$ cat src/rtl/nete_pkg.sv
// nete_pkg: shared definitions for the NETE transmit path.
//   nete_state_e : transmit mux FSM state
//   DEF_IN_W     : default wide input word width (bits)
//   DEF_OUT_W    : default AXIS output width (bits)
//   TDEST_W      : width of the AXIS tdest / channel index
package nete_pkg;

    typedef enum logic [1:0] {
        ST_IDLE = 2'd0,
        ST_LOAD = 2'd1,
        ST_SEND = 2'd2
    } nete_state_e;

    localparam int DEF_IN_W  = 256;
    localparam int DEF_OUT_W = 64;
    localparam int TDEST_W   = 4;

endpackage

$ cat src/rtl/nete_tx_mux_if.sv
// nete_tx_mux_if: AXI-Stream transmit bus leaving the channel mux.
//   tx_tready : sink ready
//   tx_tdata  : beat data (OUT_W bits)
//   tx_tkeep  : byte enables (OUT_W/8 bits)
//   tx_tvalid : beat valid
//   tx_tlast  : final beat of packet
//   tx_tdest  : source channel index
// modport master = mux side, modport slave = sink side.
interface nete_tx_mux_if #(
    parameter int OUT_W = nete_pkg::DEF_OUT_W
);
    logic                        tx_tready;
    logic [OUT_W-1:0]            tx_tdata;
    logic [OUT_W/8-1:0]          tx_tkeep;
    logic                        tx_tvalid;
    logic                        tx_tlast;
    logic [nete_pkg::TDEST_W-1:0] tx_tdest;

    modport master (
        input  tx_tready,
        output tx_tdata, tx_tkeep, tx_tvalid, tx_tlast, tx_tdest
    );

    modport slave (
        output tx_tready,
        input  tx_tdata, tx_tkeep, tx_tvalid, tx_tlast, tx_tdest
    );
endinterface

$ cat src/rtl/nete_rr_arb.sv
// nete_rr_arb: combinational round-robin arbiter.
//   i_req     : request vector (one bit per channel)
//   i_last    : index of the previously granted channel
//   o_gnt_oh  : one-hot grant
//   o_gnt_idx : grant index
//   o_any     : at least one request present
// Search starts at (i_last+1) mod NCH and proceeds upward with wrap.
module nete_rr_arb
    import nete_pkg::*;
#(
    parameter int NCH = 2
) (
    input  logic [NCH-1:0]     i_req,
    input  logic [TDEST_W-1:0] i_last,
    output logic [NCH-1:0]     o_gnt_oh,
    output logic [TDEST_W-1:0] o_gnt_idx,
    output logic               o_any
);
    int unsigned w_idx;

    always_comb begin
        o_gnt_oh  = '0;
        o_gnt_idx = '0;
        o_any     = 1'b0;
        w_idx     = 0;
        for (int unsigned i = 1; i <= NCH; i++) begin
            w_idx = (32'(i_last) + i) % NCH;
            if (!o_any && i_req[w_idx]) begin
                o_any           = 1'b1;
                o_gnt_oh[w_idx] = 1'b1;
                o_gnt_idx       = w_idx[TDEST_W-1:0];
            end
        end
    end
endmodule

$ cat src/rtl/nete_tx_mux.sv
// nete_tx_mux: round-robin packet mux from NCH wide-word channels onto one
// narrower AXI-Stream output. Each accepted IN_W word is held and emitted
// lane 0 first as RATIO = IN_W/OUT_W beats (last word: only the lanes its
// keep covers, at least one). A grant is held until the tlast beat.
//   clk, rst_ : clock, asynchronous active-low reset
//   in_data   : NCH x IN_W words, channel c at [c*IN_W +: IN_W]
//   in_keep   : NCH x IN_W/8 byte enables (LSB-contiguous)
//   in_valid, in_last, in_rdy : per-channel word handshake
//   tx        : AXIS output (nete_tx_mux_if.master)
//   pkt_cnt   : NCH x 32 sent-packet counters (only with NETE_TX_MUX_STATS_EN)
// Optional feature macro: NETE_TX_MUX_STATS_EN
module nete_tx_mux
    import nete_pkg::*;
#(
    parameter int NCH   = 2,
    parameter int IN_W  = DEF_IN_W,
    parameter int OUT_W = DEF_OUT_W
) (
    input  logic                  clk,
    input  logic                  rst_,
    input  logic [NCH*IN_W-1:0]   in_data,
    input  logic [NCH*IN_W/8-1:0] in_keep,
    input  logic [NCH-1:0]        in_valid,
    input  logic [NCH-1:0]        in_last,
    output logic [NCH-1:0]        in_rdy,
`ifdef NETE_TX_MUX_STATS_EN
    output logic [NCH*32-1:0]     pkt_cnt,
`endif
    nete_tx_mux_if.master         tx
);
    localparam int RATIO = IN_W / OUT_W;
    localparam int OB    = OUT_W / 8;
    localparam int IB    = IN_W / 8;
    localparam int LW    = (RATIO > 1) ? $clog2(RATIO) : 1;
    localparam int PW    = $clog2(IB + 1);

    nete_state_e        r_state, w_next_state;
    logic [NCH-1:0]     r_grant_oh;
    logic [TDEST_W-1:0] r_grant, r_last_grant;
    logic [IN_W-1:0]    r_hold;
    logic [IB-1:0]      r_hold_keep;
    logic               r_hold_last;
    logic [LW-1:0]      r_lane, r_lane_max;

    logic [IN_W-1:0]    w_word;
    logic [IB-1:0]      w_keep;
    logic [PW-1:0]      w_pop;
    logic [LW-1:0]      w_lane_max;
    logic               w_valid_g, w_last_g;
    logic [NCH-1:0]     w_arb_oh;
    logic [TDEST_W-1:0] w_arb_idx, w_arb_last;
    logic               w_arb_any, w_arb_load;
    logic               w_beat, w_final, w_done, w_take;

    // At the tlast handshake the outgoing grant becomes the new last_grant,
    // so the arbiter sees it one edge early to re-arbitrate without IDLE.
    assign w_arb_last = (r_state == ST_SEND) ? r_grant : r_last_grant;

    nete_rr_arb #(.NCH(NCH)) u_arb (
        .i_req     (in_valid),
        .i_last    (w_arb_last),
        .o_gnt_oh  (w_arb_oh),
        .o_gnt_idx (w_arb_idx),
        .o_any     (w_arb_any)
    );

    assign w_valid_g  = |(in_valid & r_grant_oh);
    assign w_last_g   = |(in_last & r_grant_oh);
    assign w_final    = (r_lane == r_lane_max);
    assign w_beat     = (r_state == ST_SEND) && tx.tx_tready;
    assign w_done     = w_beat && w_final && r_hold_last;
    assign w_take     = |(in_valid & in_rdy);
    assign w_arb_load = w_arb_any && ((r_state == ST_IDLE) || w_done);

    // Granted channel's word and keep, plus the final lane index to emit.
    always_comb begin
        w_word = '0;
        w_keep = '0;
        for (int unsigned c = 0; c < NCH; c++) begin
            if (r_grant_oh[c]) begin
                w_word = in_data[c*IN_W +: IN_W];
                w_keep = in_keep[c*IB +: IB];
            end
        end
        w_pop = '0;
        for (int unsigned b = 0; b < IB; b++) begin
            w_pop = w_pop + PW'(w_keep[b]);
        end
        w_lane_max = LW'(RATIO - 1);
        if (w_last_g) begin
            if (int'(w_pop) > OB) w_lane_max = LW'((int'(w_pop) + OB - 1) / OB - 1);
            else                  w_lane_max = '0;
        end
    end

    always_ff @(posedge clk or negedge rst_) begin
        if (!rst_) r_state <= ST_IDLE;
        else       r_state <= w_next_state;
    end

    always_comb begin
        w_next_state = r_state;
        case (r_state)
            ST_IDLE: if (w_arb_any) w_next_state = ST_LOAD;
            ST_LOAD: if (w_valid_g) w_next_state = ST_SEND;
            ST_SEND: begin
                if (w_beat && w_final) begin
                    if (r_hold_last)     w_next_state = w_arb_any ? ST_LOAD : ST_IDLE;
                    else if (!w_valid_g) w_next_state = ST_LOAD;
                end
            end
            default: w_next_state = ST_IDLE;
        endcase
    end

    always_comb begin
        in_rdy       = '0;
        tx.tx_tvalid = 1'b0;
        tx.tx_tdata  = '0;
        tx.tx_tkeep  = '0;
        tx.tx_tlast  = 1'b0;
        tx.tx_tdest  = r_grant;
        case (r_state)
            ST_LOAD: in_rdy = r_grant_oh;
            ST_SEND: begin
                tx.tx_tvalid = 1'b1;
                for (int unsigned l = 0; l < RATIO; l++) begin
                    if (r_lane == LW'(l)) begin
                        tx.tx_tdata = r_hold[l*OUT_W +: OUT_W];
                        tx.tx_tkeep = r_hold_last ? r_hold_keep[l*OB +: OB] : '1;
                    end
                end
                tx.tx_tlast = r_hold_last && w_final;
                // Accept the next word alongside the final beat for zero-bubble flow.
                if (!r_hold_last && w_final && tx.tx_tready) in_rdy = r_grant_oh;
            end
            default: ;
        endcase
    end

    always_ff @(posedge clk or negedge rst_) begin
        if (!rst_) begin
            r_grant_oh   <= '0;
            r_grant      <= '0;
            r_last_grant <= TDEST_W'(NCH - 1);
            r_hold       <= '0;
            r_hold_keep  <= '0;
            r_hold_last  <= 1'b0;
            r_lane       <= '0;
            r_lane_max   <= '0;
        end else begin
            if (w_take) begin
                r_hold      <= w_word;
                r_hold_keep <= w_keep;
                r_hold_last <= w_last_g;
                r_lane      <= '0;
                r_lane_max  <= w_lane_max;
            end else if (w_beat && !w_final) begin
                r_lane <= r_lane + LW'(1);
            end
            if (w_arb_load) begin
                r_grant    <= w_arb_idx;
                r_grant_oh <= w_arb_oh;
            end
            if (w_done) r_last_grant <= r_grant;
        end
    end

`ifdef NETE_TX_MUX_STATS_EN
    logic [31:0] r_pkt_cnt [NCH];

    always_ff @(posedge clk or negedge rst_) begin
        if (!rst_) begin
            for (int unsigned c = 0; c < NCH; c++) r_pkt_cnt[c] <= '0;
        end else if (w_done) begin
            for (int unsigned c = 0; c < NCH; c++) begin
                if (r_grant_oh[c]) r_pkt_cnt[c] <= r_pkt_cnt[c] + 32'd1;
            end
        end
    end

    always_comb begin
        pkt_cnt = '0;
        for (int unsigned c = 0; c < NCH; c++) pkt_cnt[c*32 +: 32] = r_pkt_cnt[c];
    end
`endif
endmodule

$ cat src/flat_wrapper.sv
// flat-port wrapper written by rule: the top's interface ports become plain ports
module nete_tx_mux_flat import nete_pkg::*;
#(
    parameter int NCH   = 2,
    parameter int IN_W  = DEF_IN_W,
    parameter int OUT_W = DEF_OUT_W
)
  (clk, rst_, in_data, in_keep, in_valid, in_last, in_rdy, tx_tx_tready, tx_tx_tdata, tx_tx_tkeep, tx_tx_tvalid, tx_tx_tlast, tx_tx_tdest);
  nete_tx_mux_if #(.OUT_W(OUT_W)) tx_i ();
  input  logic clk;
  input  logic rst_;
  input  logic [NCH*IN_W-1:0] in_data;
  input  logic [NCH*IN_W/8-1:0] in_keep;
  input  logic [NCH-1:0] in_valid;
  input  logic [NCH-1:0] in_last;
  output logic [NCH-1:0] in_rdy;
  input wire logic [$bits(tx_i.tx_tready)-1:0] tx_tx_tready;
  output wire logic [$bits(tx_i.tx_tdata)-1:0] tx_tx_tdata;
  output wire logic [$bits(tx_i.tx_tkeep)-1:0] tx_tx_tkeep;
  output wire logic [$bits(tx_i.tx_tvalid)-1:0] tx_tx_tvalid;
  output wire logic [$bits(tx_i.tx_tlast)-1:0] tx_tx_tlast;
  output wire logic [$bits(tx_i.tx_tdest)-1:0] tx_tx_tdest;
  assign tx_i.tx_tready = tx_tx_tready;
  assign tx_tx_tdata = tx_i.tx_tdata;
  assign tx_tx_tkeep = tx_i.tx_tkeep;
  assign tx_tx_tvalid = tx_i.tx_tvalid;
  assign tx_tx_tlast = tx_i.tx_tlast;
  assign tx_tx_tdest = tx_i.tx_tdest;
  nete_tx_mux #(.NCH(NCH), .IN_W(IN_W), .OUT_W(OUT_W)) u_core (.clk(clk), .rst_(rst_), .in_data(in_data), .in_keep(in_keep), .in_valid(in_valid), .in_last(in_last), .in_rdy(in_rdy), .tx(tx_i));
endmodule
$ cat config.mk
export PLATFORM = ihp-sg13g2
export DESIGN_NAME = nete_tx_mux_flat
export DESIGN_NICKNAME = d
export VERILOG_FILES = /design/src/rtl/nete_pkg.sv /design/src/rtl/nete_tx_mux_if.sv /design/src/rtl/nete_rr_arb.sv /design/src/rtl/nete_tx_mux.sv /design/src/flat_wrapper.sv
export SDC_FILE = /design/constraint.sdc
export NUM_CORES = 1
export LEC_CHECK = 0
export BUFFER_PORTS_ARGS = -buffer_cell sg13g2_buf_1
export CORE_MARGIN = 20
export CORE_UTILIZATION = 45
export CTS_CLUSTER_SIZE = 4
export DETAILED_ROUTE_END_ITERATION = 10
export PLACE_DENSITY = 0.72
export SKIP_LAST_GASP = 1
export SYNTH_ARGS = -nofsm -noshare
export SYNTH_HDL_FRONTEND = slang
export SYNTH_HIERARCHICAL = 1
export SYNTH_SLANG_ARGS = --single-unit
$ cat constraint.sdc
create_clock -name clk -period 4.8 [get_ports clk]
set_input_delay 1.44 -clock clk [delete_from_list [all_inputs] [get_ports clk]]
set_output_delay 1.44 -clock clk [all_outputs]
set_load 0.03 [all_outputs]
==> run_results.csv, run 1 <==
group,metric,value,unit
run_status,status,"finished, violations left",
run_status,violations,"fanout limit",
yosys,synth_warnings,5,
clocking,cts_setup_buffers,0,
pwr,vdd_drop_max,19230,µV
floorplanning,initial_utilization,46.02,%
global_routing,grt_overflow,0,
global_routing,grt_pass1_vias,18440,
floorplanning,die_height,310.2,µm
sta,finalMaxSlewViolations,0,
floorplanning,taps,0,
clocking,cts-root-buf,"buf_8",
clocking,cts.path.max_buffers,3,
clocking,clk_pin_slew,0.02,ns
yosys,syn_area_per_cell,16.41,µm²
global_routing,grt_use_total,12.68,%
finish,layout_common_cells,"948 x buf_1, 339 x o21ai_1, 332 x nand2_1, 303 x a22oi_1, 302 x dfrbpq_1",
clocking,ctsHoldBuffers,0,
drt,drc,0,
global_routing,antenna_found_initial,0,
clocking,clk_latency,0.40,ns
worst_setup_path,endpoint_kind,"flip-flop",
worst_setup_path,start_kind,"input port",
sta,finalSetupTns,0,ns
floorplanning,die-area,96210,µm²
drt,postRouteAntennaNets,0,
sta,relSlewSlack,80.81,%
drt,wl_per_cell,34.64,µm
placement,dp.cells,2717,
finish,fin_cells,2815,
drt,first_iter_violations,1397,
worst_setup_path,cp_data_arrival_time,4.51,ns
drt,first_pass_iters,5,
drt,finalWirelength,97.50,mm
sta,fin_skew,0.01358,ns
clocking,htreeDepth,4,
placement,gp_congestion,0.6659,
drt,vias,18880,
placement,portBuffers,662,
finish,drive_gt1_share,4.192,%
job,max_cap_violations,0,
clocking,post_cts_resize_count,0,
finish,area_growth,28.18,%
sta,drv_fanout,1,
hold_path,min_path_type,"flip-flop to flip-flop",
sta,setup-violations-final,0,
sta,period_needed,4.258,ns
placement,place_hpwl,81.40,mm
finish,nFillCells,3651,
global_routing,grt_pass1_wl,142.1,mm
floorplanning,rows,70,
sta,fin_crit_sh,88.70,%
floorplanning,ios,663,
worst_setup_path,cp_max_fo,7,
sta,hold_viol_final,0,
worst_setup_path,crit_required,5.05,ns
sta,rsz0062_at_grt,"no",
finish,layout_commonest_cell,"buf_1",
yosys,syn_inst,2002,
sta,timing.fmax,0.2349,GHz
yosys,syn_area,32850,µm²
pwr,leakage,2143,nW
drt,via_per_inst,6.708,
finish,fin_nets,3395,
worst_setup_path,criticalPathCategory,"input port to flip-flop",
clocking,clock-sinks,302,
clocking,cts_tree,"done",
floorplanning,die-width,310.2,µm
pwr,p_per_area,386.2,nW/µm²
clocking,cts_buffers,93,
global_routing,grt_start_max_net_pins,17,
sta,worst_pin_slew,0.4813,ns
floorplanning,fp.coreArea,71380,µm²
finish,antenna_cells,0,
sta,hold_ws,0.2801,ns
## routing by layer
layer	wire [µm]	track usage (%)
Metal4	4887	0.3080
Metal5	0	0
Metal3	42280	19.66
Metal2	50330	32.07
## sequential cells by signal, indices dropped and copies added, names as in the netlist
register             cells
u_core/r_last_grant      1
u_core/r_lane            2
u_core/r_hold          256
u_core/tx.tx_tdest       4
u_core/r_hold_keep      32
u_core/r_state           2
u_core/r_hold_last       1
u_core/r_grant_oh        2
u_core/r_lane_max        2
## power breakdown
part / switching [mW] / internal [mW]
sequential: 0.348 / 4.73
clock: 1.04 / 2.91
combinational: 4.21 / 3.02
total: 5.60 / 10.7
## area by class of cell
cell class                 instances  area, µm²  share of cell area, %
tie                                3      21.77                0.05172
multi-input combinational       1445      15890                  37.74
inverter                          15      81.65                 0.1939
clock buffer                      97       4378                  10.40
sequential                       302      14790                  35.14
timing repair buffer             952       6927                  16.45
clock inverter                     1      7.258                0.01724
## through the flow
step	worst slack [ns]	power [mW]	cell area, µm²	utilization [%]
after detailed placement	0.2390	12.17	37720	52.84
after global placement	0.3693	11.88	37720	52.84
after global routing	0.3486	17.03	42100	58.98
final	0.5424	16.26	42100	58.98
after CTS	0.6355	16.16	42100	58.98
after floorplan	0.8615	10.71	32860	-
## worst max-delay path, stage by stage
cell      delay [ns]
buf_1           0.07
xor2_1          0.12
mux2_1          0.19
a21oi_2         0.15
xnor2_1         0.30
xnor2_1         0.19
o21ai_1         0.28
nand4_1         0.26
a221oi_1        0.24
a221oi_1        0.16
nor3_2          0.14
xor2_1          0.31
xnor2_1         0.20
mux2_1          0.23
and2_1          0.09
a221oi_1        0.12
## final timing paths
path,depth (start not counted),start,endpoint,slack [ns]
worst min-delay path,2,u_core/r_hold_keep[17],u_core/r_hold_keep[17],0.28
worst max-delay path,16,in_keep[33],u_core/r_lane_max[1],0.54
worst max register to register,19,u_core/r_grant_oh[1],u_core/r_lane_max[1],1.00
worst min register to register,2,u_core/r_hold_keep[17],u_core/r_hold_keep[17],0.28
min in group asynchronous,2,rst_,u_core/r_hold[77],1.61
max in group asynchronous,5,rst_,u_core/r_hold[58],2.31
No activity file was read; power rests on OpenSTA's default activity.
==> inputs of run 2 (changes only) <==
==> constraint.sdc (replaced) <==
create_clock -name clk -period 5.2 [get_ports clk]
set_input_delay 1.56 -clock clk [delete_from_list [all_inputs] [get_ports clk]]
set_output_delay 1.56 -clock clk [all_outputs]
set_load 0.03 [all_outputs]
==> run 2 against run 1 <==
Effect of this change: the run still ends with fanout limit unresolved; count of clock-buffer cells in the layout unchanged; worst setup slack improved by 0.23 ns; critical path depth increased by 1; final area decreased by 0.16%; sequential power decreased by 7.7%; first-iteration DRC count decreased by 11%; sequential share of layout area increased by 0.055 points; sequential cell count unchanged; cell count decreased by 0.25%; critical path type unchanged.
==> run_results.csv, run 2 (synthesis results as in run 1) <==
group,metric,value,unit
run_status,status,"finished, violations left",
run_status,violations,"fanout limit",
worst_setup_path,critPathMaxStageDelay,0.40,ns
floorplanning,die-width,310.2,µm
global_routing,grt_use_total,12.50,%
placement,place_hpwl,80.21,mm
finish,layout_common_cells,"943 x buf_1, 339 x o21ai_1, 332 x nand2_1, 303 x a22oi_1, 302 x dfrbpq_1",
worst_setup_path,path_buf_inv,1,
placement,gp_congestion,0.6617,
worst_setup_path,cp_max_fo,8,
finish,layout_commonest_cell,"buf_1",
drt,drc,0,
clocking,cts_setup_buffers,0,
worst_setup_path,cp_data_arrival_time,4.69,ns
finish,fin_util,58.89,%
sta,fin_crit_sh,85.24,%
clocking,clock-sinks,302,
sta,timing.fmax,0.2256,GHz
drt,vias,18640,
clocking,ctsHoldBuffers,0,
clocking,clk_pin_slew,0.02,ns
finish,fin_nets,3388,
sta,drv_fanout,1,
floorplanning,rows,70,
floorplanning,ios,663,
global_routing,antenna_found_initial,0,
floorplanning,initial_utilization,46.02,%
sta,rsz0062_at_grt,"no",
pwr,leakage,2143,nW
sta,period_needed,4.432,ns
global_routing,grt_start_max_net_pins,17,
floorplanning,die_height,310.2,µm
floorplanning,fp.coreArea,71380,µm²
finish,top_register,"u_core/r_hold",
finish,drive_gt1_share,4.131,%
sta,setup-violations-final,0,
worst_setup_path,crit_required,5.46,ns
clocking,post_cts_resize_count,0,
pwr,vdd_drop_max,19360,µV
worst_setup_path,criticalPathCategory,"input port to flip-flop",
finish,antenna_cells,0,
sta,hold_viol_final,0,
global_routing,grt_pass1_wl,140.2,mm
pwr,p_per_area,356.0,nW/µm²
clocking,htreeDepth,4,
placement,portBuffers,662,
sta,finalSetupTns,0,ns
drt,via_per_inst,6.640,
worst_setup_path,start_kind,"input port",
finish,area_growth,27.98,%
job,max_cap_violations,0,
sta,hold_ws,0.2803,ns
clocking,cts_tree,"done",
drt,finalWirelength,95.85,mm
clocking,cts-root-buf,"buf_8",
sta,fin_skew,0.01050,ns
worst_setup_path,critical_path.cell_chain,"buf_1, xnor2_1, xnor2_1, a22oi_1, xnor2_1, xnor2_1, xnor2_1, mux2_1, nor4_1, nand4_1, xnor2_1, a21o_2, nand3_1, a21o_2, xnor2_1, o21ai_1, a221oi_1",
hold_path,min_path_type,"flip-flop to flip-flop",
clocking,clk_latency,0.40,ns
sta,worst_pin_slew,0.4849,ns
floorplanning,die-area,96210,µm²
global_routing,grt_overflow,0,
worst_setup_path,crit_family,"XOR/XNOR gates",
worst_setup_path,endpoint_kind,"flip-flop",
worst_setup_path,cp_common_cell,"xnor2_1",
sta,relSlewSlack,80.66,%
drt,wl_per_cell,34.13,µm
drt,postRouteAntennaNets,0,
floorplanning,taps,0,
drt,first_iter_violations,1241,
global_routing,grt_pass1_vias,18630,
worst_setup_path,crit_path_top_delay_cell,"xnor2_1",
drt,first_pass_iters,5,
sta,finalMaxSlewViolations,0,
finish,largest_reg_flops,256,
clocking,cts.path.max_buffers,3,
clocking,cts_buffers,93,
run 2: final cells by class:
class / instances / area (µm²)
multi-input cells: 1445 / 15890
clock inverters: 1 / 7.258
clock buffers: 97 / 4378
flip-flops and latches: 302 / 14790
inverters: 15 / 81.65
fillers: 3684 / 29340
tie cells: 3 / 21.77
repair buffers: 945 / 6862
run 2: path summary, 6_finish.rpt:
| path | depth (start not counted) | endpoint | start | slack [ns] |
|---|---|---|---|---|
| setup / recovery | 17 | u_core/r_lane_max[1] | in_keep[45] | 0.77 |
| hold / removal | 2 | u_core/r_hold_keep[1] | u_core/r_hold_keep[1] | 0.28 |
| setup reg to reg | 17 | u_core/r_lane_max[1] | u_core/r_grant_oh[1] | 1.56 |
| hold reg to reg | 2 | u_core/r_hold_keep[1] | u_core/r_hold_keep[1] | 0.28 |
| max in group asynchronous | 6 | u_core/r_hold[247] | rst_ | 2.41 |
| min in group asynchronous | 2 | u_core/r_hold[8] | rst_ | 1.63 |
run 2: metrics by stage:
step                      instances  instance area, µm²  total power, mW  setup WS [ns]
after CTS                      2808               42040            14.87         0.8510
final                          2808               42040            14.97         0.7676
after detailed placement       2710               37650            11.19         0.4351
after global routing           2808               42040            15.70         0.5715
after global placement         2710               37650            10.95         0.5530
after floorplan                2004               32860            9.890          1.141
run 2: per-layer routing:
metal,vias up,GRT usage [%],wire (µm)
Metal2,8857,31.10,49310
Metal3,610,19.78,42500
Metal5,-,0,35
Metal4,4,0.2948,3999
Metal1,9173,-,-
run 2: power breakdown:
group | internal [mW] | switching, mW
combinational | 2.78 | 3.85
clock | 2.68 | 0.967
sequential | 4.37 | 0.315
total | 9.83 | 5.14
run 2: worst reg2reg max path: cells and delay by family, from the launching register on:
kind	cells	stage delay, ns
AO/OA/AOI/OAI	5	0.74
AND/OR/NAND/NOR	4	0.65
flip-flops	1	0.25
XOR/XNOR	5	1.24
buffers and inverters	2	0.39
multiplexers	1	0.23
